File: src/rtl/tmds_channel_decoder.sv
// TMDS receive channel: finds the 10-bit symbol boundary by hunting for runs of
// control tokens at each bit offset, holds lock, and decodes symbols into
// data enable, 2-bit control and 8-bit pixel data.
module tmds_channel_decoder #(
  parameter int CTRL_RUN   = 16,
  parameter int SEARCH_WIN = 1024,
  parameter int LOCK_WIN   = 4096
) (
  input  logic       clk,
  input  logic       rst_n,
  input  logic [9:0] din,
  output logic       de,
  output logic [1:0] ctrl,
  output logic [7:0] data,
  output logic       locked,
  output logic [3:0] offset
);

  localparam int RUN_W  = $clog2(CTRL_RUN + 1);
  localparam int WIN_W  = $clog2(SEARCH_WIN);
  localparam int LOCK_W = $clog2(LOCK_WIN);

  localparam logic [RUN_W-1:0]  RUN_MAX   = RUN_W'(CTRL_RUN);
  localparam logic [WIN_W-1:0]  WIN_LAST  = WIN_W'(SEARCH_WIN - 1);
  localparam logic [LOCK_W-1:0] LOCK_LAST = LOCK_W'(LOCK_WIN - 1);

  typedef enum logic {
    ST_SEARCH = 1'b0,
    ST_LOCKED = 1'b1
  } state_t;

  state_t            state_q, state_d;
  logic [3:0]        offset_q, offset_d;
  logic [RUN_W-1:0]  run_q, run_d;
  logic [WIN_W-1:0]  win_q, win_d;
  logic [LOCK_W-1:0] lock_q, lock_d;
  logic [9:0]        din_prev_q;
  logic              de_q, de_d;
  logic [1:0]        ctrl_q, ctrl_d;
  logic [7:0]        data_q, data_d;

  // Two consecutive words form a 20-bit window; the offset picks the symbol.
  logic [19:0] cat;
  logic [9:0]  sym;
  assign cat = {din, din_prev_q};
  assign sym = 10'(cat >> offset_q);

  // Token classification of the selected symbol.
  logic       is_ctrl;
  logic [1:0] tok;
  always_comb begin
    is_ctrl = 1'b1;
    tok     = 2'b00;
    case (sym)
      10'h354: tok = 2'b00;
      10'h0AB: tok = 2'b01;
      10'h154: tok = 2'b10;
      10'h2AB: tok = 2'b11;
      default: is_ctrl = 1'b0;
    endcase
  end

  // Data decode: undo optional inversion, then undo the XOR/XNOR chain.
  logic [7:0] d_inv;
  logic [7:0] dec;
  assign d_inv  = sym[9] ? ~sym[7:0] : sym[7:0];
  assign dec[0] = d_inv[0];
  for (genvar gi = 1; gi < 8; gi++) begin : g_dec
    assign dec[gi] = sym[8] ? (d_inv[gi] ^ d_inv[gi-1]) : ~(d_inv[gi] ^ d_inv[gi-1]);
  end

  logic             run_hit;
  logic [RUN_W-1:0] run_step;
  assign run_hit  = (run_q == RUN_MAX);
  assign run_step = !is_ctrl ? '0 : (run_hit ? run_q : run_q + RUN_W'(1));

  // State, counter and output registers; async assert, clocked release.
  always_ff @(posedge clk or negedge rst_n) begin
    if (!rst_n) begin
      state_q    <= ST_SEARCH;
      offset_q   <= 4'd0;
      run_q      <= '0;
      win_q      <= '0;
      lock_q     <= '0;
      din_prev_q <= 10'd0;
      de_q       <= 1'b0;
      ctrl_q     <= 2'b00;
      data_q     <= 8'd0;
    end else begin
      state_q    <= state_d;
      offset_q   <= offset_d;
      run_q      <= run_d;
      win_q      <= win_d;
      lock_q     <= lock_d;
      din_prev_q <= din;
      de_q       <= de_d;
      ctrl_q     <= ctrl_d;
      data_q     <= data_d;
    end
  end

  // Alignment FSM next state plus decoded output next values.
  always_comb begin
    state_d  = state_q;
    offset_d = offset_q;
    run_d    = run_q;
    win_d    = win_q;
    lock_d   = lock_q;
    de_d     = 1'b0;
    ctrl_d   = 2'b00;
    data_d   = 8'd0;

    case (state_q)
      ST_SEARCH: begin
        win_d = win_q + WIN_W'(1);
        run_d = run_step;
        if (run_hit) begin
          // A full run beats a window expiring on the same cycle.
          state_d = ST_LOCKED;
          lock_d  = '0;
          win_d   = '0;
          run_d   = '0;
        end else if (win_q == WIN_LAST) begin
          offset_d = (offset_q == 4'd9) ? 4'd0 : offset_q + 4'd1;
          win_d    = '0;
          run_d    = '0;
        end
      end
      ST_LOCKED: begin
        lock_d = lock_q + LOCK_W'(1);
        run_d  = run_step;
        if (run_hit) begin
          // Fresh run refreshes the lock; a new run is needed for the next refresh.
          lock_d = '0;
          run_d  = '0;
        end else if (lock_q == LOCK_LAST) begin
          state_d = ST_SEARCH;
          win_d   = '0;
          run_d   = '0;
        end
      end
      default: state_d = ST_SEARCH;
    endcase

    // Outputs follow the state being entered so they are zero whenever locked is low.
    if (state_d == ST_LOCKED) begin
      if (is_ctrl) begin
        ctrl_d = tok;
      end else begin
        de_d   = 1'b1;
        data_d = dec;
      end
    end
  end

  assign de     = de_q;
  assign ctrl   = ctrl_q;
  assign data   = data_q;
  assign locked = (state_q == ST_LOCKED);
  assign offset = offset_q;

endmodule

File: config.mk
export PLATFORM = ihp-sg13g2
export DESIGN_NAME = tmds_channel_decoder
export DESIGN_NICKNAME = d
export VERILOG_FILES = /design/src/rtl/tmds_channel_decoder.sv
export SDC_FILE = /design/constraint.sdc
export NUM_CORES = 1
export LEC_CHECK = 0
export ABC_CLOCK_PERIOD_IN_PS = 1400
export BUFFER_PORTS_ARGS = -buffer_cell sg13g2_buf_2
export CAP_MARGIN = 5
export CORE_MARGIN = 17
export CORE_UTILIZATION = 35
export CTS_CLUSTER_DIAMETER = 60
export DETAILED_ROUTE_END_ITERATION = 6
export PLACE_DENSITY = 0.61
export SYNTH_ARGS = -nofsm -noshare
export SYNTH_HDL_FRONTEND = slang
export SYNTH_SLANG_ARGS = --single-unit
File: constraint.sdc
create_clock -name clk -period 1.4 [get_ports clk]
set_input_delay 0.28 -clock clk [delete_from_list [all_inputs] [get_ports clk]]
set_output_delay 0.28 -clock clk [all_outputs]
set_load 0.01 [all_outputs]
File: ihp-sg13g2_excerpts/config.mk
# From ihp-sg13g2/config.mk (excerpt)
# A value set with ?= is a default, which the design's own settings replace.
export DONT_USE_CELLS += \
sg13g2_lgcp_1 \
sg13g2_sighold \
sg13g2_slgcp_1 \
sg13g2_dfrbp_2
export IO_PLACER_V ?= Metal2
export IO_PLACER_H ?= Metal3
export MIN_ROUTING_LAYER    ?= Metal2
export MAX_ROUTING_LAYER    ?= Metal5
File: ihp-sg13g2_excerpts/tech.lef
# From ihp-sg13g2/lef/sg13g2_tech.lef (excerpt)
LAYER Metal1
  TYPE ROUTING ;
  DIRECTION HORIZONTAL ;
  PITCH 0.42 ;
  WIDTH 0.16 ;
END Metal1
LAYER Metal2
  TYPE ROUTING ;
  DIRECTION VERTICAL ;
  PITCH 0.48 ;
  WIDTH 0.20 ;
END Metal2
LAYER Metal3
  TYPE ROUTING ;
  DIRECTION HORIZONTAL ;
  PITCH 0.42 ;
  WIDTH 0.20 ;
END Metal3
LAYER Metal4
  TYPE ROUTING ;
  DIRECTION VERTICAL ;
  PITCH 0.48 ;
  WIDTH 0.20 ;
END Metal4
LAYER Metal5
  TYPE ROUTING ;
  DIRECTION HORIZONTAL ;
  PITCH 0.42 ;
  WIDTH 0.20 ;
END Metal5
# From ihp-sg13g2/lef/sg13g2_stdcell.lef (excerpt)
SITE CoreSite
  CLASS CORE ;
  SIZE 0.48 BY 3.78 ;
END CoreSite
File: ihp-sg13g2_excerpts/setRC.tcl
# From ihp-sg13g2/setRC.tcl (excerpt)
# kohm/um and pF/um, for estimates until the routed wires are extracted.
set_layer_rc -layer Metal2 -resistance 2.53519E-03 -capacitance 1.69121E-04
set_layer_rc -layer Metal3 -resistance 1.54329E-03 -capacitance 1.82832E-04
set_layer_rc -layer Metal4 -resistance 6.31424E-04 -capacitance 1.66454E-04
set_layer_rc -layer Metal5 -resistance 6.84051E-04 -capacitance 8.57431E-05
set_wire_rc -signal -resistance 2.07259E-03 -capacitance 1.73072E-04
set_wire_rc -clock -resistance 2.48603E-03 -capacitance 1.44812E-04
File: ihp-sg13g2_excerpts/cells.lib
/* Excerpt of the cell library that the flow read, with its values unchanged. Cells: for some kinds
   of gate, the type with the most total area after synthesis of run 1. It also covers part of the
   worst setup path after layout of run 1. Delay tables are given for some arcs of that path, cut to
   the rows and columns near its slews and loads. Where several tables fit an arc's edges, the
   slowest sets its delay; tables that set no delay on this path are left out. The other tables are
   samples, cut to their first index points. Other cells, attributes and tables are omitted. */
/* ihp-sg13g2/lib/sg13g2_stdcell_typ_1p20V_25C.lib */
library (sg13g2_stdcell_typ_1p20V_25C) {
  delay_model : table_lookup;
  capacitive_load_unit (1,pf);
  leakage_power_unit : "1pW";
  time_unit : "1ns";
  voltage_unit : "1V";
  nom_temperature : 25;
  nom_voltage : 1.2;
  operating_conditions (sg13g2_stdcell_typ_1p20V_25C) {
    process : 1;
    temperature : 25;
    voltage : 1.2;
  }
  lu_table_template (TIMING_DELAY_7x7ds1) {
    variable_1 : input_net_transition;
    variable_2 : total_output_net_capacitance;
  }
  power_lut_template (passive_POWER_7x1ds1) {
    variable_1 : input_transition_time;
  }
  cell (sg13g2_a22oi_1) {
    area : 10.8486;
    pin (Y) {
      direction : "output";
      function : "!((A1*A2)+(B1*B2))";
      max_capacitance : 0.3;
      timing () {
        related_pin : "B2";
        timing_sense : negative_unate;
        timing_type : combinational;
        when : "(A1 * !A2)";
        cell_rise (TIMING_DELAY_7x7ds1) {
          index_1 ("0.0186, 0.0966, 0.174");
          index_2 ("0.001, 0.0234");
          values ( \
            "0.0488768, 0.181292", \
            "0.0767183, 0.216653", \
            "0.0944001, 0.250369" \
          );
        }
      }
    }
    pin (A1) {
      direction : "input";
      capacitance : 0.00310361;
    }
    pin (A2) {
      direction : "input";
      capacitance : 0.00309569;
    }
    pin (B1) {
      direction : "input";
      capacitance : 0.00303787;
    }
    pin (B2) {
      direction : "input";
      capacitance : 0.00301539;
    }
  }
  cell (sg13g2_buf_2) {
    area : 9.072;
    pin (X) {
      direction : "output";
      function : "A";
      max_capacitance : 0.6;
      timing () {
        related_pin : "A";
        timing_sense : positive_unate;
        timing_type : combinational;
        cell_fall (TIMING_DELAY_7x7ds1) {
          index_1 ("0.0186, 0.0966");
          index_2 ("0.001, 0.0468");
          values ( \
            "0.0610477, 0.122568", \
            "0.0973287, 0.160149" \
          );
        }
      }
    }
    pin (A) {
      direction : "input";
      capacitance : 0.00261926;
    }
  }
  cell (sg13g2_dfrbpq_1) {
    area : 48.9888;
    cell_leakage_power : 510.516;
    pin (Q) {
      direction : "output";
      function : "IQ";
      max_capacitance : 0.3;
    }
    pin (CLK) {
      direction : "input";
      capacitance : 0.00276968;
      internal_power () {
        rise_power (passive_POWER_7x1ds1) {
          index_1 ("0.0186, 0.0966");
          values ( \
            "0.0110468, 0.0106605" \
          );
        }
      }
    }
    pin (D) {
      direction : "input";
      capacitance : 0.00141962;
    }
    pin (RESET_B) {
      direction : "input";
      capacitance : 0.00508666;
    }
    ff (IQ,IQN) {
      clear : "RESET_B'";
      clocked_on : "CLK";
      next_state : "D";
    }
  }
  cell (sg13g2_dfrbpq_2) {
    area : 50.8032;
    pin (Q) {
      direction : "output";
      function : "IQ";
      max_capacitance : 0.6;
      timing () {
        related_pin : "CLK";
        timing_sense : non_unate;
        timing_type : rising_edge;
        cell_rise (TIMING_DELAY_7x7ds1) {
          index_1 ("0.0186, 0.0966, 0.174");
          index_2 ("0.001, 0.0468, 0.078");
          values ( \
            "0.167479, 0.239245, 0.282804", \
            "0.205028, 0.276785, 0.320311", \
            "0.230715, 0.302456, 0.345941" \
          );
        }
      }
    }
    pin (CLK) {
      direction : "input";
      capacitance : 0.00277906;
    }
    pin (D) {
      direction : "input";
      capacitance : 0.00142328;
    }
    pin (RESET_B) {
      direction : "input";
      capacitance : 0.00513072;
    }
    ff (IQ,IQN) {
      clear : "RESET_B'";
      clocked_on : "CLK";
      next_state : "D";
    }
  }
  cell (sg13g2_mux4_1) {
    area : 38.1024;
    cell_leakage_power : 464.975;
    pin (X) {
      direction : "output";
      function : "(A0*(!S0*!S1))+(A1*(S0*!S1))+(A2*(!S0*S1))+(A3*(S0*S1))";
      max_capacitance : 0.3;
      timing () {
        related_pin : "S0";
        timing_sense : negative_unate;
        timing_type : combinational;
        when : "(A2 * !A3 * S1)";
        cell_fall (TIMING_DELAY_7x7ds1) {
          index_1 ("0.0186, 0.0966");
          index_2 ("0.001, 0.0234");
          values ( \
            "0.194835, 0.275779", \
            "0.234428, 0.315231" \
          );
        }
      }
    }
    pin (A0) {
      direction : "input";
      capacitance : 0.0027824;
    }
    pin (A1) {
      direction : "input";
      capacitance : 0.00275974;
    }
    pin (A2) {
      direction : "input";
      capacitance : 0.00278105;
    }
    pin (A3) {
      direction : "input";
      capacitance : 0.00284281;
    }
    pin (S0) {
      direction : "input";
      capacitance : 0.00824878;
    }
    pin (S1) {
      direction : "input";
      capacitance : 0.00501805;
    }
  }
  cell (sg13g2_nor4_2) {
    area : 21.7728;
    cell_leakage_power : 199.535;
    pin (Y) {
      direction : "output";
      function : "!(A+B+C+D)";
      max_capacitance : 0.6;
      timing () {
        related_pin : "A";
        timing_sense : negative_unate;
        timing_type : combinational;
        cell_rise (TIMING_DELAY_7x7ds1) {
          index_1 ("0.0186, 0.0966");
          index_2 ("0.001, 0.0468");
          values ( \
            "0.111204, 0.386114", \
            "0.13666, 0.41212" \
          );
        }
      }
    }
    pin (A) {
      direction : "input";
      capacitance : 0.00575888;
    }
    pin (B) {
      direction : "input";
      capacitance : 0.00571716;
    }
    pin (C) {
      direction : "input";
      capacitance : 0.00567206;
    }
    pin (D) {
      direction : "input";
      capacitance : 0.00553397;
    }
  }
}
# [Word level (Yosys, flattened, before mapping)]
# Cells that the tools add are included.
[classes] add_sub_neg=4 eq_ne=11 shift=1 mux=35 bitwise_logic=17 reduce_logical=3
[ops] op="$mux 10" n=4
[ops] op="$eq 10x10->1 const B" n=3
[ops] op="$mux 5" n=5
[ops] op="$mux 12" n=2
[ops] op="$mux 8" n=3
[ops] op="$pmux 12 s2" n=1
[ops] op="$pmux 10 s2" n=1
[ops] op="$shr 20x4->10" n=1
[ops] op="$mux 1" n=13
[ops] op="$add 12x1->12 const B" n=1
[ops] op="$eq 12x12->1 const B" n=1
[ops] op="$add 10x1->10 const B" n=1
[ops] op="$eq 10x8->1 const B" n=1
[ops] op="$eq 10x9->1 const B" n=1
[ops] op="$pmux 5 s2" n=1
[ops] op="$not 1->1" n=9
[ops] op="$not 8->8" n=1
[ops] op="$xor 1x1->1" n=7
[ops] op="$pmux 2 s3" n=1
[ops] op="$add 5x1->5 const B" n=1
[ops] op="$eq 5x5->1 const B" n=1
[ops] op="$add 4x1->4 const B" n=1
[ops] op="$eq 4x4->1 const B" n=1
[ops] op="$mux 2" n=2
[ops] op="other kinds (7)" n=8
[totals] ff_bits=53 inputBits=12 out_inout_bits=16 elab_cells=80

# [Longest topological paths before layout]
# Gate-level depths: netlist of run 1.
[logic_depth] word_depth=8 ltp_mapped=10 ltp_nobuf=7

# [Worst setup path before layout of run 1]
# No wires, ideal clock.
[synth_path] kind="reg-to-reg" from="register offset_q[3] (netlist: offset[3])" to="register data_q[0] (netlist: data[0])" arrival_ns=1.442 required_ns=1.269 setup_slack_ns=-0.172 path_stages_with_launch=11 n_path_buf=3 period_less_slack_ns=1.572 path_cell_list="dfrbpq_1 > buf_8 > buf_4 > mux4_1 > mux2_1 > nor4_2 > a22oi_1 > nor4_2 > a21o_1 > buf_8 > nor4_2"
[synth_between] elab_chain_cells=6 word_cells_on_any_way=11
[synth_lines] element="start, declared" line="33" text="logic [3:0] offset_q, offset_d;"
[synth_lines] element="start signal, assigned" line="91" text="offset_q <= offset_d;"
[synth_lines] element="$shr 20x4->10 *" line="46" text="assign sym = 10'(cat >> offset_q);"
[synth_lines] element="$eq 10x10->1 (tied with other cells)" line="54" text="case (sym)"
[synth_lines] element="$reduce_or 4->1 (no source line)"
[synth_lines] element="$mux 1" line="54"
[synth_lines] element="$mux 8 *" line="147" text="if (is_ctrl) begin"
[synth_lines] element="$mux 8 *" line="146" text="if (state_d == ST_LOCKED) begin"
[synth_lines] element="net data_d[0]" line="40" text="logic [7:0] data_q, data_d;"
[synth_lines] element="end signal, assigned" line="98" text="data_q <= data_d;"
[synth_lines] element="end, declared" line="40"
# The timed path passes the listed nets; every way through them passes the cells marked *.
# A chain may end at the register's enable or synchronous reset.

# [Worst setup path in the final report of run 1]
[layout_path] from="register offset_q[1] (netlist: offset[1])" to="register data_q[1] (netlist: data[1])"
[layout_between] elab_chain_cells=8 word_cells_on_any_way=14
[layout_lines] element="$shr 20x4->10 *" line="46"
[layout_lines] element="parallel branches: the longest is 5 deep, another holds $eq 10x10->1"
[layout_lines] element="$mux 8 *" line="147"
[layout_lines] element="$mux 8 *" line="146"
[layout_lines] element="net data_d[1]" line="40"
# Mark *: on every way through the listed nets, which the timed path passes.

# [Cells and area after synthesis of run 1, for the excerpt's cell types]
[synth_cells_by_type] cell="dfrbpq_1" n=53 total_area_um2=2596.4
[synth_cells_by_type] cell="mux4_1" n=15 total_area_um2=571.5
[synth_cells_by_type] cell="nor4_2" n=11 total_area_um2=239.5
[synth_cells_by_type] cell="a22oi_1" n=8 total_area_um2=86.8
[synth_cells_by_type] cell="buf_2" n=6 total_area_um2=54.4
[synth_cells_by_type] cell="types not in the excerpt (28)" n=220 total_area_um2=2449.4
[synth_cells_by_type] cell="all cells" n=313 total_area_um2=5998.1

# [Cell delays on the worst setup path of the routed design of run 1]
# With extracted wires. A load is pins plus wire; the timer also models wire resistance, so a delay can differ from the table's value at that load.
[layout_launch] kind="reg-to-reg" launch_clk_at_ns=0.2276
[layout_path_arcs] cell="dfrbpq_2" pins="CLK to Q" edges="rise to rise" wire_delay_in_ns=0.0000 in_slew_ns=0.0479 fanout=4 load_pF=0.0395 arc_delay_ns=0.2417
[layout_path_arcs] cell="buf_8" pins="A to X" edges="rise to rise" wire_delay_in_ns=0.0004 in_slew_ns=0.0902 fanout=3 load_pF=0.0229 arc_delay_ns=0.0992
[layout_path_arcs] cell="mux4_1" pins="S0 to X" edges="rise to fall" wire_delay_in_ns=0.0004 in_slew_ns=0.0277 fanout=3 load_pF=0.0153 arc_delay_ns=0.2510
[layout_path_arcs] cell="buf_2" pins="A to X" edges="fall to fall" wire_delay_in_ns=0.0003 in_slew_ns=0.0767 fanout=2 load_pF=0.0070 arc_delay_ns=0.0962
[layout_path_arcs] cell="mux2_1" pins="A0 to X" edges="fall to fall" wire_delay_in_ns=0.0000 in_slew_ns=0.0257 fanout=3 load_pF=0.0170 arc_delay_ns=0.1532
[layout_path_arcs] cell="buf_2" pins="A to X" edges="fall to fall" wire_delay_in_ns=0.0003 in_slew_ns=0.0767 fanout=3 load_pF=0.0174 arc_delay_ns=0.1103
[layout_path_arcs] cell="a22oi_1" pins="B2 to Y" edges="fall to rise" wire_delay_in_ns=0.0002 in_slew_ns=0.0399 fanout=2 load_pF=0.0105 arc_delay_ns=0.1137
[layout_path_arcs] cell="inv_1" pins="A to Y" edges="rise to fall" wire_delay_in_ns=0.0002 in_slew_ns=0.1238 fanout=2 load_pF=0.0068 arc_delay_ns=0.0656
[layout_path_arcs] cell="a21o_1" pins="A2 to X" edges="fall to fall" wire_delay_in_ns=0.0000 in_slew_ns=0.0446 fanout=1 load_pF=0.0096 arc_delay_ns=0.1358
[layout_path_arcs] cell="buf_8" pins="A to X" edges="fall to fall" wire_delay_in_ns=0.0001 in_slew_ns=0.0456 fanout=8 load_pF=0.0510 arc_delay_ns=0.0933
[layout_path_arcs] cell="nor4_2" pins="A to Y" edges="fall to rise" wire_delay_in_ns=0.0004 in_slew_ns=0.0340 fanout=1 load_pF=0.0026 arc_delay_ns=0.1257
[layout_path_end] arrival_ns=1.7156 required_ns=1.4962 setup_slack_ns=-0.2194

==> metrics.cfg, run 1 <==
[power_and_ir_drop]
p_switching_w=0.000449
p_leak_nw=630
vdd_ir_drop_max_v=0.00612
combPwrFrac_pct=6.7
clock_power_share_pct=21.9
power_frac_seq_pct=71.4
power_density_nw_per_um2=392
internal_power_w=0.00240
swShare_pct=15.7
p_total_w=0.00285

[floorplan]
dieArea_um2=27200
io_pins=28
die_h_um=165
rows=34
start_util_pct=35.7
die_x_um=165
tap-cell-count=0
core_area_um2=16800

[timing]
post-route-min-period_ns=1.62
rsz0062_at_grt=true
worst_pin_slew_ns=0.303
setup_violations=16
post-route-period-util_pct=116
timing.slew.headroom_pct=87.9
drv_fanout=0
fin_skew_ns=0.00871
final_hold_viol_count=0
fin_ws_ns=-0.219
slew_viol_final=0
fmax_ghz=0.618

[clock_tree]
cts.reportedPaths.clkPinSlew_ns=0.06
cts.sinks=53
clockBufferDepth=2
clock-root-buffer=buf_4
cts_tree=built
clkLatencyLatePin_ns=0.24
numCtsBuffers=9
ctsHtreeMaxLevel=3

[placed_design]
dp_hpwl_mm=8.40
io_buffers=27
gp_congestion=0.489
post-place-cells=426

[critical_path]
ff2ff_setup_slack_ns=-0.22
endpoint_kind=register
critPathMaxFanout=8
reg2regPathDepth=10
critPathTopFamily=buffers and inverters
crit_path_max_incr_delay_ns=0.25
crit_chain=buf_8 > mux4_1 > buf_2 > mux2_1 > buf_2 > a22oi_1 > inv_1 > a21o_1 > buf_8 > nor4_2
cp.arrival_ns=1.72
path_class=reg2reg
critPathBufInv=5
startpoint_type=register
cp.depth=10
worstPathRequired_ns=1.50
critPathSlowestCell=mux4_1

[synthesis]
yosysUniqueCellTypes=33
ys_seq_area_share_pct=43.3
yosys_warnings=1
syn-num-nets=325
synthCells=313
synth_seq_cells=53
syn-cell-area_um2=6000
avgSynthCellArea_um2=19.2

[detailed_routing]
drc=0
firstDrtPassIters=4
drt_iter0_drc=100
routed_wirelength_mm=10.8
dr_total_vias=2718
viasPerCell=5.97
final_antenna_net_count=0
wl_per_cell_um=23.8

[cells_and_area]
drive_gt1_share_pct=19.8
postLayoutCoreUtil_pct=43.3
finalNonFillerCells=455
diodes=0
nNetsFinal=462
syn2layout_area_growth_pct=21.1

[global_routing]
antenna_found_initial=0
gr-total-overflow=0
grt_pass1_vias=2913
grt_use_total_pct=5.72
grt_first_pass_wirelength_mm=17.9
grt_max_degree=9

[outcome]
violations=setup timing
status=complete, but fails checks

[worst_hold_path]
worstHoldPathCells=1
hold_class=in2reg

[job]
cap_violations=0

## placed cells by master (no fill, tap or decap), drive strengths merged
cell and n:
nor4 12, a22oi 8, nor2 29, mux4 15, and4 4, inv 15
and3 3, xor2 14, and2 15, a221oi 1, nand2b 1, nor2b 13
nor3 8, buf 154, nand4 3, or2 4, nand3b 1, a21o 4
a21oi 6, dfrbpq 53, or3 1, mux2 27, nand3 9, o21ai 21
nand2 18, xnor2 16
## per-layer routing
| layer | global-route usage [%] | vias up | routed length (µm) |
|---|---|---|---|
| Metal5 | 0 | - | 0 |
| Metal4 | 0 | 0 | 175 |
| Metal1 | - | 1456 | - |
| Metal2 | 14.7 | 1231 | 5920 |
| Metal3 | 8.80 | 31 | 4720 |
## state kept, by name (all words and copies together) (netlist names)
| register | cells |
|---|---|
| ctrl | 2 |
| data | 8 |
| de | 1 |
| din_prev_q | 10 |
| lock_q | 12 |
| locked | 1 |
| offset | 4 |
| run_q | 5 |
| win_q | 10 |
## cells by family (layout without fill, tap and decap cells)
logic type	Yosys count	after routing	synth area share, %
AND/OR/NAND/NOR	121	121	20.0
flip-flops	53	53	43.3
AO/OA/AOI/OAI	40	40	6.71
multiplexers	42	42	17.7
XOR/XNOR	30	30	7.26
buffers and inverters	27	169	5.02
## power by group through the flow
stage | sequential [W] | combinational, W | clock, W
finish | 0.00204 | 0.000191 | 0.000624
global route | 0.00203 | 0.000211 | 0.000709
CTS | 0.00203 | 0.000186 | 0.000654
detailed placement | 0.00207 | 0.000181 | 0
global placement | 0.00207 | 0.000178 | 0
floorplan | 0.00207 | 0.0000898 | 0
## through the flow
step / setup TNS [ns] / hold WS, ns / setup slack, ns / instance area (µm²)
2_1_floorplan: -0.666 / 0.269 / -0.0799 / 6000
3_3_place_gp: -3.00 / 0.290 / -0.222 / 6900
3_5_place_dp: -3.38 / 0.293 / -0.249 / 6900
4_1_cts: -2.65 / 0.142 / -0.192 / 7200
5_1_grt: -4.51 / 0.128 / -0.324 / 7270
6_report: -2.87 / 0.165 / -0.219 / 7270
## final cells by class
cell class              instances  area [µm²]
multi-input cells             233        3150
fillers                      1028        9510
flip-flops and latches         53        2600
clock inverters                 3        16.3
clock buffers                  13         160
repair buffers                141        1270
inverters                      12        65.3
## Yosys cell counts
cell type	n	area, µm²
buf_2	6	54.4
or2_1	4	36.3
a21oi_1	5	45.4
buf_4	1	14.5
mux4_1	15	572
inv_1	12	65.3
nor2_1	29	210
a22oi_1	8	86.8
nor3_1	8	72.6
and2_1	15	136
or3_1	1	12.7
nor4_2	11	240
nand2b_1	1	9.07
dfrbpq_1	53	2600
xnor2_1	16	232
a21oi_2	1	14.5
nand3_1	9	81.6
nand4_1	3	32.7
o21ai_1	21	191
and3_1	3	38.1
a21o_1	4	50.8
buf_16	2	90.7
nor4_1	1	10.9
buf_1	4	29.0
and4_2	1	16.3
nor2b_1	13	118
xor2_1	14	203
nand2_1	18	131
and4_1	3	43.5
nand3b_1	1	12.7
buf_8	2	47.2
mux2_1	27	490
a221oi_1	1	14.5
## path summary, 6_finish.rpt
path / startpoint / end
setup / recovery: offset[1]$_DFFE_PN0P_ / data[1]$_DFF_PN0_
hold / removal: din[2] / din_prev_q[2]$_DFF_PN0_
setup reg to reg: offset[1]$_DFFE_PN0P_ / data[1]$_DFF_PN0_
hold reg to reg: win_q[9]$_DFFE_PN0P_ / win_q[9]$_DFFE_PN0P_
max in group asynchronous: rst_n / data[2]$_DFF_PN0_
min in group asynchronous: rst_n / din_prev_q[4]$_DFF_PN0_
## what timing repair did
action,CTS,global route
hold buffers,0,0
pin swaps,7,11
setup buffers,10,5
resized for setup,9,9
setup endpoints to repair,16,20
Power figures use the tool's default switching activity.
==> inputs of run 2 (changes only) <==
==> constraint.sdc (replaced) <==
create_clock -name clk -period 1.4 [get_ports clk]
set_input_delay 0 -clock clk [delete_from_list [all_inputs] [get_ports clk]]
set_output_delay 0 -clock clk [all_outputs]
set_load 0.01 [all_outputs]
==> run 2 against run 1 <==
Compared with the run above:
- critical endpoint is now run_q[0]$_DFF_PN0_
- clock skew is 0.00082 ns higher
- global-route usage is 0.17 points lower
- non-clock buffer count is 1 lower
- cell area is 1.3% higher
- die area stayed put
- via count is 1.5% lower
- critical path depth is 1 lower
- core utilization is 0.56 points higher
- register-to-register slack better by 0.02 ns
- highest routed layer unchanged
- wire length hardly changed
- the run still ends with setup timing unresolved
==> metrics.cfg, run 2 (synthesized netlist as in run 1, its figures left out) <==
[outcome]
status=complete, but fails checks  ; unchanged
violations=setup timing  ; unchanged

[clock_tree]
numCtsBuffers=9  ; unchanged
clockBufferDepth=2  ; unchanged
clock-root-buffer=buf_4  ; unchanged
cts.reportedPaths.clkPinSlew_ns=0.06  ; about the same
ctsHtreeMaxLevel=3  ; unchanged
cts.sinks=53  ; unchanged
clkLatencyLatePin_ns=0.24  ; about the same
cts_tree=built  ; unchanged

[timing]
fin_skew_ns=0.00953  ; was 0.00871 ns
fmax_ghz=0.625  ; was 0.618 GHz
slew_viol_final=0  ; unchanged
fin_tns_setup_ns=-2.63  ; was -2.87 ns
timing.slew.headroom_pct=88.6  ; was 87.9%
setup_violations=16  ; unchanged
worst_pin_slew_ns=0.286  ; was 0.303 ns
fin_ws_ns=-0.199  ; was -0.219 ns
final_hold_viol_count=0  ; unchanged
post-route-min-period_ns=1.60  ; was 1.62 ns
post-route-period-util_pct=114  ; was 116%
drv_fanout=0  ; unchanged
rsz0062_at_grt=true  ; unchanged

[power_and_ir_drop]
power_density_nw_per_um2=389  ; was 392 nW/µm²
vdd_ir_drop_max_v=0.00640  ; was 0.00612 V
combPwrFrac_pct=6.9  ; was 6.7%
p_leak_nw=628  ; was 630 nW
swShare_pct=15.8  ; was 15.7%
clock_power_share_pct=22.0  ; was 21.9%
power_frac_seq_pct=71.1  ; was 71.4%
internal_power_w=0.00241  ; was 0.00240 W
p_switching_w=0.000452  ; was 0.000449 W
p_total_w=0.00286  ; was 0.00285 W

[global_routing]
antenna_found_initial=0  ; unchanged
grt_use_total_pct=5.54  ; was 5.72%
grt_max_degree=9  ; unchanged
grt_pass1_vias=2794  ; was 2913
grt_first_pass_wirelength_mm=17.2  ; was 17.9 mm
gr-total-overflow=0  ; unchanged

[floorplan]
dieArea_um2=27200  ; unchanged
die_x_um=165  ; unchanged
io_pins=28  ; unchanged
core_area_um2=16800  ; unchanged
start_util_pct=35.7  ; unchanged
rows=34  ; unchanged
tap-cell-count=0  ; unchanged
die_h_um=165  ; unchanged

[cells_and_area]
drive_gt1_share_pct=19.2  ; was 19.8%
num-fill-cells=1017  ; was 1028
regMostFlops=lock_q  ; unchanged
nNetsFinal=461  ; was 462
largest_reg_flops=12  ; unchanged
syn2layout_area_growth_pct=22.7  ; was 21.1%
layout_commonest_cell=buf_1  ; unchanged
reg.largest.list=lock_q x12, din_prev_q x10, win_q x10  ; unchanged
diodes=0  ; unchanged
final_cell_mix=81 x buf_1, 50 x dfrbpq_1, 42 x buf_2  ; was 90 x buf_1, 50 x dfrbpq_1, 43 x buf_2

[critical_path]
critPathSlowestCell=mux4_1  ; unchanged
crit_path_max_incr_delay_ns=0.28  ; was 0.25 ns
worstPathRequired_ns=1.50  ; about the same
crit_chain=buf_8 > mux4_1 > mux2_1 > mux2_1 > or3_1 > nor4_2 > buf_1 > a21oi_2 > nor4_2  ; was buf_8 > mux4_1 > buf_2 > mux2_1 > buf_2 > a22oi_1 > inv_1 > a21o_1 > buf_8 > nor4_2
cp.arrival_ns=1.70  ; was 1.72 ns
critPathMaxFanout=6  ; was 8
endpoint_kind=register  ; unchanged
startpoint_type=register  ; unchanged
ff2ff_setup_slack_ns=-0.20  ; was -0.22 ns
path_class=reg2reg  ; unchanged

[detailed_routing]
viasPerCell=5.89  ; was 5.97
drt_iter0_drc=165  ; was 100
wl_metal4_um=97  ; was 175 µm
wl_per_cell_um=23.8  ; about the same
drc=0  ; unchanged
dr_total_vias=2676  ; was 2718
routed_wirelength_mm=10.8  ; about the same
firstDrtPassIters=4  ; unchanged
drt-metal2-wl_mm=5.89  ; was 5.92 mm
dr_wl_metal3_mm=4.83  ; was 4.72 mm
final_antenna_net_count=0  ; unchanged

[placed_design]
io_buffers=27  ; unchanged
pre_cts_slack_ns=-0.173  ; was -0.249 ns
gp_congestion=0.493  ; was 0.489
dp_hpwl_mm=8.31  ; was 8.40 mm

[job]
cap_violations=0  ; unchanged

[worst_hold_path]
hold_class=in2reg  ; unchanged

-- run 2: area by class of cell --
type	instances	area (µm²)	share of cell area, %
clock buffers	13	160	2.17
clock inverters	3	16.3	0.222
inverters	12	65.3	0.887
multi-input cells	233	3150	42.8
flip-flops and latches	53	2600	35.3
repair buffers	140	1370	18.6
-- run 2: repair_timing --
item,CTS,global route
pin swaps,3,10
endpoints found under the hold margin,11,0
endpoints found under the setup margin,16,23
gates cloned,0,0
gates resized for setup,5,13
hold buffers,11,0
setup buffers,8,7
-- run 2: worst paths after layout --
path                                             from                       to  cells past startpoint
worst max-delay path            offset[3]$_DFFE_PN0P_       run_q[0]$_DFF_PN0_                      9
worst min-delay path                           din[7]  din_prev_q[7]$_DFF_PN0_                      2
worst max register to register  offset[3]$_DFFE_PN0P_       run_q[0]$_DFF_PN0_                      9
worst min register to register   win_q[6]$_DFFE_PN0P_     win_q[6]$_DFFE_PN0P_                      1
max in group asynchronous                       rst_n        data[3]$_DFF_PN0_                      4
min in group asynchronous                       rst_n     win_q[6]$_DFFE_PN0P_                      2
-- run 2: critical path, delay by kind of cell, from the launching register on --
family / cells / cell delay [ns]
simple gates: 3 / 0.42
flops: 1 / 0.23
buf+inv: 2 / 0.20
compound gates: 1 / 0.07
mux: 3 / 0.55
-- run 2: metal layers --
metal   share of wire, %  track usage [%]  vias to the layer above
Metal4              0.90                0                        0
Metal3                45             8.90                       25
Metal1                 -                -                     1445
Metal2                54             13.8                     1206
Metal5                 0                0                        -
-- run 2: power groups by stage --
stage / Clock, W / Sequential [W] / Combinational (W)
2_1_floorplan: 0 / 0.00207 / 0.0000898
3_3_place_gp: 0 / 0.00207 / 0.000168
3_5_place_dp: 0 / 0.00207 / 0.000171
4_1_cts: 0.000645 / 0.00203 / 0.000193
5_1_grt: 0.000717 / 0.00203 / 0.000217
6_report: 0.000629 / 0.00204 / 0.000197
-- run 2: through the flow --
step                      hold WS [ns]  instance area, µm²  cells  util (%)
after detailed placement         0.118                6820    413      40.6
after floorplan                 0.0322                6000    313         -
after global routing             0.217                7360    454      43.9
after CTS                        0.229                7270    448      43.3
after global placement           0.117                6820    413      40.6
final                            0.246                7360    454      43.9
==> inputs of run 3 (changes only) <==
--- a/config.mk
+++ b/config.mk
@@ -10,6 +10,7 @@
 export CAP_MARGIN = 5
 export CORE_MARGIN = 17
 export CORE_UTILIZATION = 35
+export CTS_BUF_LIST = sg13g2_buf_4 sg13g2_buf_8
 export CTS_CLUSTER_DIAMETER = 60
 export DETAILED_ROUTE_END_ITERATION = 6
 export PLACE_DENSITY = 0.61
==> run 3 against run 2 <==
Compared with the run above:
- the run still ends with setup timing unresolved
- fmax barely moved
- global-route usage about the same
- die area unchanged
- worst setup slack about the same
- hold slack gained 0.0012 ns
- sequential power about the same
- sequential cell count unchanged
- non-clock buffer count is the same
- wire length barely moved
- clock skew is essentially flat
- sequential share of layout area hardly changed
- critical path type unchanged
- largest power group unchanged
==> metrics.cfg, run 3 (synthesized netlist as in run 1, its figures left out) <==
[outcome]
status=complete, but fails checks  ; unchanged
violations=setup timing  ; unchanged

[cells_and_area]
num-fill-cells=1018  ; was 1017
diodes=0  ; unchanged
seqCellArea_um2=2600  ; unchanged
finalNonFillerCells=454  ; unchanged
syn2layout_area_growth_pct=22.6  ; was 22.7%
postLayoutCoreUtil_pct=43.8  ; was 43.9%
final_cell_mix=77 x buf_1, 50 x dfrbpq_1, 42 x buf_2  ; was 81 x buf_1, 50 x dfrbpq_1, 42 x buf_2
reg.largest.list=lock_q x12, din_prev_q x10, win_q x10  ; unchanged
layout_commonest_cell=buf_1  ; unchanged
drive_gt1_share_pct=19.2  ; unchanged
final_cell_area_um2=7350  ; was 7360 µm²
regMostFlops=lock_q  ; unchanged
nNetsFinal=461  ; unchanged
largest_reg_flops=12  ; unchanged
multi_input_area_um2=3150  ; unchanged

[detailed_routing]
drt_iter0_drc=172  ; was 165
wl_per_cell_um=23.8  ; about the same
routed_wirelength_mm=10.8  ; about the same
dr_total_vias=2676  ; unchanged
final_antenna_net_count=0  ; unchanged
viasPerCell=5.89  ; unchanged
wl_metal4_um=100  ; was 97 µm
firstDrtPassIters=4  ; unchanged
dr_wl_metal3_mm=4.82  ; was 4.83 mm
drc=0  ; unchanged
drt-metal2-wl_mm=5.89  ; unchanged

[timing]
slew_viol_final=0  ; unchanged
setup_violations=16  ; unchanged
worst_pin_slew_ns=0.286  ; about the same
timing.slew.headroom_pct=88.6  ; about the same
fin_skew_ns=0.00954  ; was 0.00953 ns
fin_ws_ns=-0.200  ; was -0.199 ns
final_hold_viol_count=0  ; unchanged
rsz0062_at_grt=true  ; unchanged
post-route-period-util_pct=114  ; about the same
post-route-min-period_ns=1.60  ; about the same
hold_slack_ns=0.247  ; was 0.246 ns
drv_fanout=0  ; unchanged
fmax_ghz=0.625  ; about the same

[placed_design]
io_buffers=27  ; unchanged
dpl-instance-area_um2=6820  ; unchanged
post-place-cells=413  ; unchanged
gp_congestion=0.493  ; unchanged
dp_hpwl_mm=8.31  ; unchanged

[global_routing]
grt_use_total_pct=5.53  ; was 5.54%
gr-total-overflow=0  ; unchanged
grt_pass1_vias=2794  ; unchanged
grt_first_pass_wirelength_mm=17.2  ; about the same
antenna_found_initial=0  ; unchanged
grt_max_degree=9  ; unchanged

[critical_path]
crit_path_max_incr_delay_ns=0.28  ; about the same
cp-startpoint=offset[3]$_DFFE_PN0P_  ; unchanged
rr_startpoint=offset[3]$_DFFE_PN0P_  ; unchanged
critPathSlowestCell=mux4_1  ; unchanged
endpoint_kind=register  ; unchanged
critPathMaxFanout=6  ; unchanged
startpoint_type=register  ; unchanged
path_class=reg2reg  ; unchanged
crit_chain=buf_8 > mux4_1 > mux2_1 > mux2_1 > or3_1 > nor4_2 > buf_1 > a21oi_2 > nor4_2  ; unchanged
worstPathRequired_ns=1.50  ; about the same
cp.arrival_ns=1.70  ; about the same

[worst_hold_path]
worstHoldStart=din[7]  ; unchanged
hold_class=in2reg  ; unchanged

[job]
cap_violations=0  ; unchanged

[floorplan]
die_h_um=165  ; unchanged
die_x_um=165  ; unchanged
start_util_pct=35.7  ; unchanged
rows=34  ; unchanged
io_pins=28  ; unchanged
core_area_um2=16800  ; unchanged
dieArea_um2=27200  ; unchanged
tap-cell-count=0  ; unchanged

[clock_tree]
cts.reportedPaths.clkPinSlew_ns=0.06  ; about the same
cts.sinks=53  ; unchanged
clock-root-buffer=buf_4  ; unchanged
clockBufferDepth=2  ; unchanged
numCtsBuffers=9  ; unchanged
clkLatencyLatePin_ns=0.24  ; about the same
ctsHtreeMaxLevel=3  ; unchanged
cts_tree=built  ; unchanged

[power_and_ir_drop]
p_total_w=0.00284  ; was 0.00286 W
vdd_ir_drop_max_v=0.00645  ; was 0.00640 V
power_density_nw_per_um2=386  ; was 389 nW/µm²
p_leak_nw=628  ; about the same

==> run 3: cell types whose count changed in the layout (fill, tap and decap cells not counted), sizes merged <==
cell / delta
inv: +4
buf: -4
==> run 3: layer usage <==
| layer | global-route usage (%) | part of all wire (%) | vias to the layer above |
|---|---|---|---|
| Metal4 | 0 | 0.92 | 0 |
| Metal3 | 8.92 | 45 | 24 |
| Metal5 | 0 | 0 | - |
| Metal1 | - | - | 1445 |
| Metal2 | 13.7 | 54 | 1207 |
==> run 3: cell type report <==
class                   count  share of cell area [%]
multi-input cells         233                    42.8
clock buffers               9                    1.78
flip-flops and latches     53                    35.4
clock inverters             7                   0.518
inverters                  12                   0.888
repair buffers            140                    18.6
==> run 3: stage by stage <==
stage | setup slack, ns | setup TNS, ns
2_1_floorplan | -0.0799 | -0.666
3_3_place_gp | -0.155 | -2.20
3_5_place_dp | -0.173 | -2.48
4_1_cts | -0.187 | -2.55
5_1_grt | -0.290 | -4.17
6_report | -0.200 | -2.67
==> run 3: power by group <==
part | total, W | internal [W] | switching [W]
clock network | 0.000608 | 0.000253 | 0.000354
registers | 0.00204 | 0.00203 | 0.00000594
logic | 0.000197 | 0.000103 | 0.0000938
==> run 3: path summary, 6_finish.rpt <==
check                      slack [ns]  depth (start not counted)                 endpoint
setup / recovery                -0.20                          9       run_q[0]$_DFF_PN0_
min in group asynchronous        0.36                          2     win_q[6]$_DFFE_PN0P_
hold / removal                   0.25                          2  din_prev_q[7]$_DFF_PN0_
max in group asynchronous        0.58                          4        data[3]$_DFF_PN0_
hold reg to reg                  0.31                          1     win_q[6]$_DFFE_PN0P_
setup reg to reg                -0.20                          9       run_q[0]$_DFF_PN0_
==> run 3: worst max-delay path: cells and delay by family (launching register included) <==
kind	cells	cell delay (ns)
buffers and inverters	2	0.20
AND/OR/NAND/NOR	3	0.42
multiplexers	3	0.55
flip-flops	1	0.23
AO/OA/AOI/OAI	1	0.07
==> run 3: timing repair <==
item	4_1_cts	5_1_grt
setup buffers	8	7
gates resized for setup	5	13
hold buffers	11	0
endpoints found under the setup margin	16	23
endpoints found under the hold margin	11	0
pin swaps	3	10
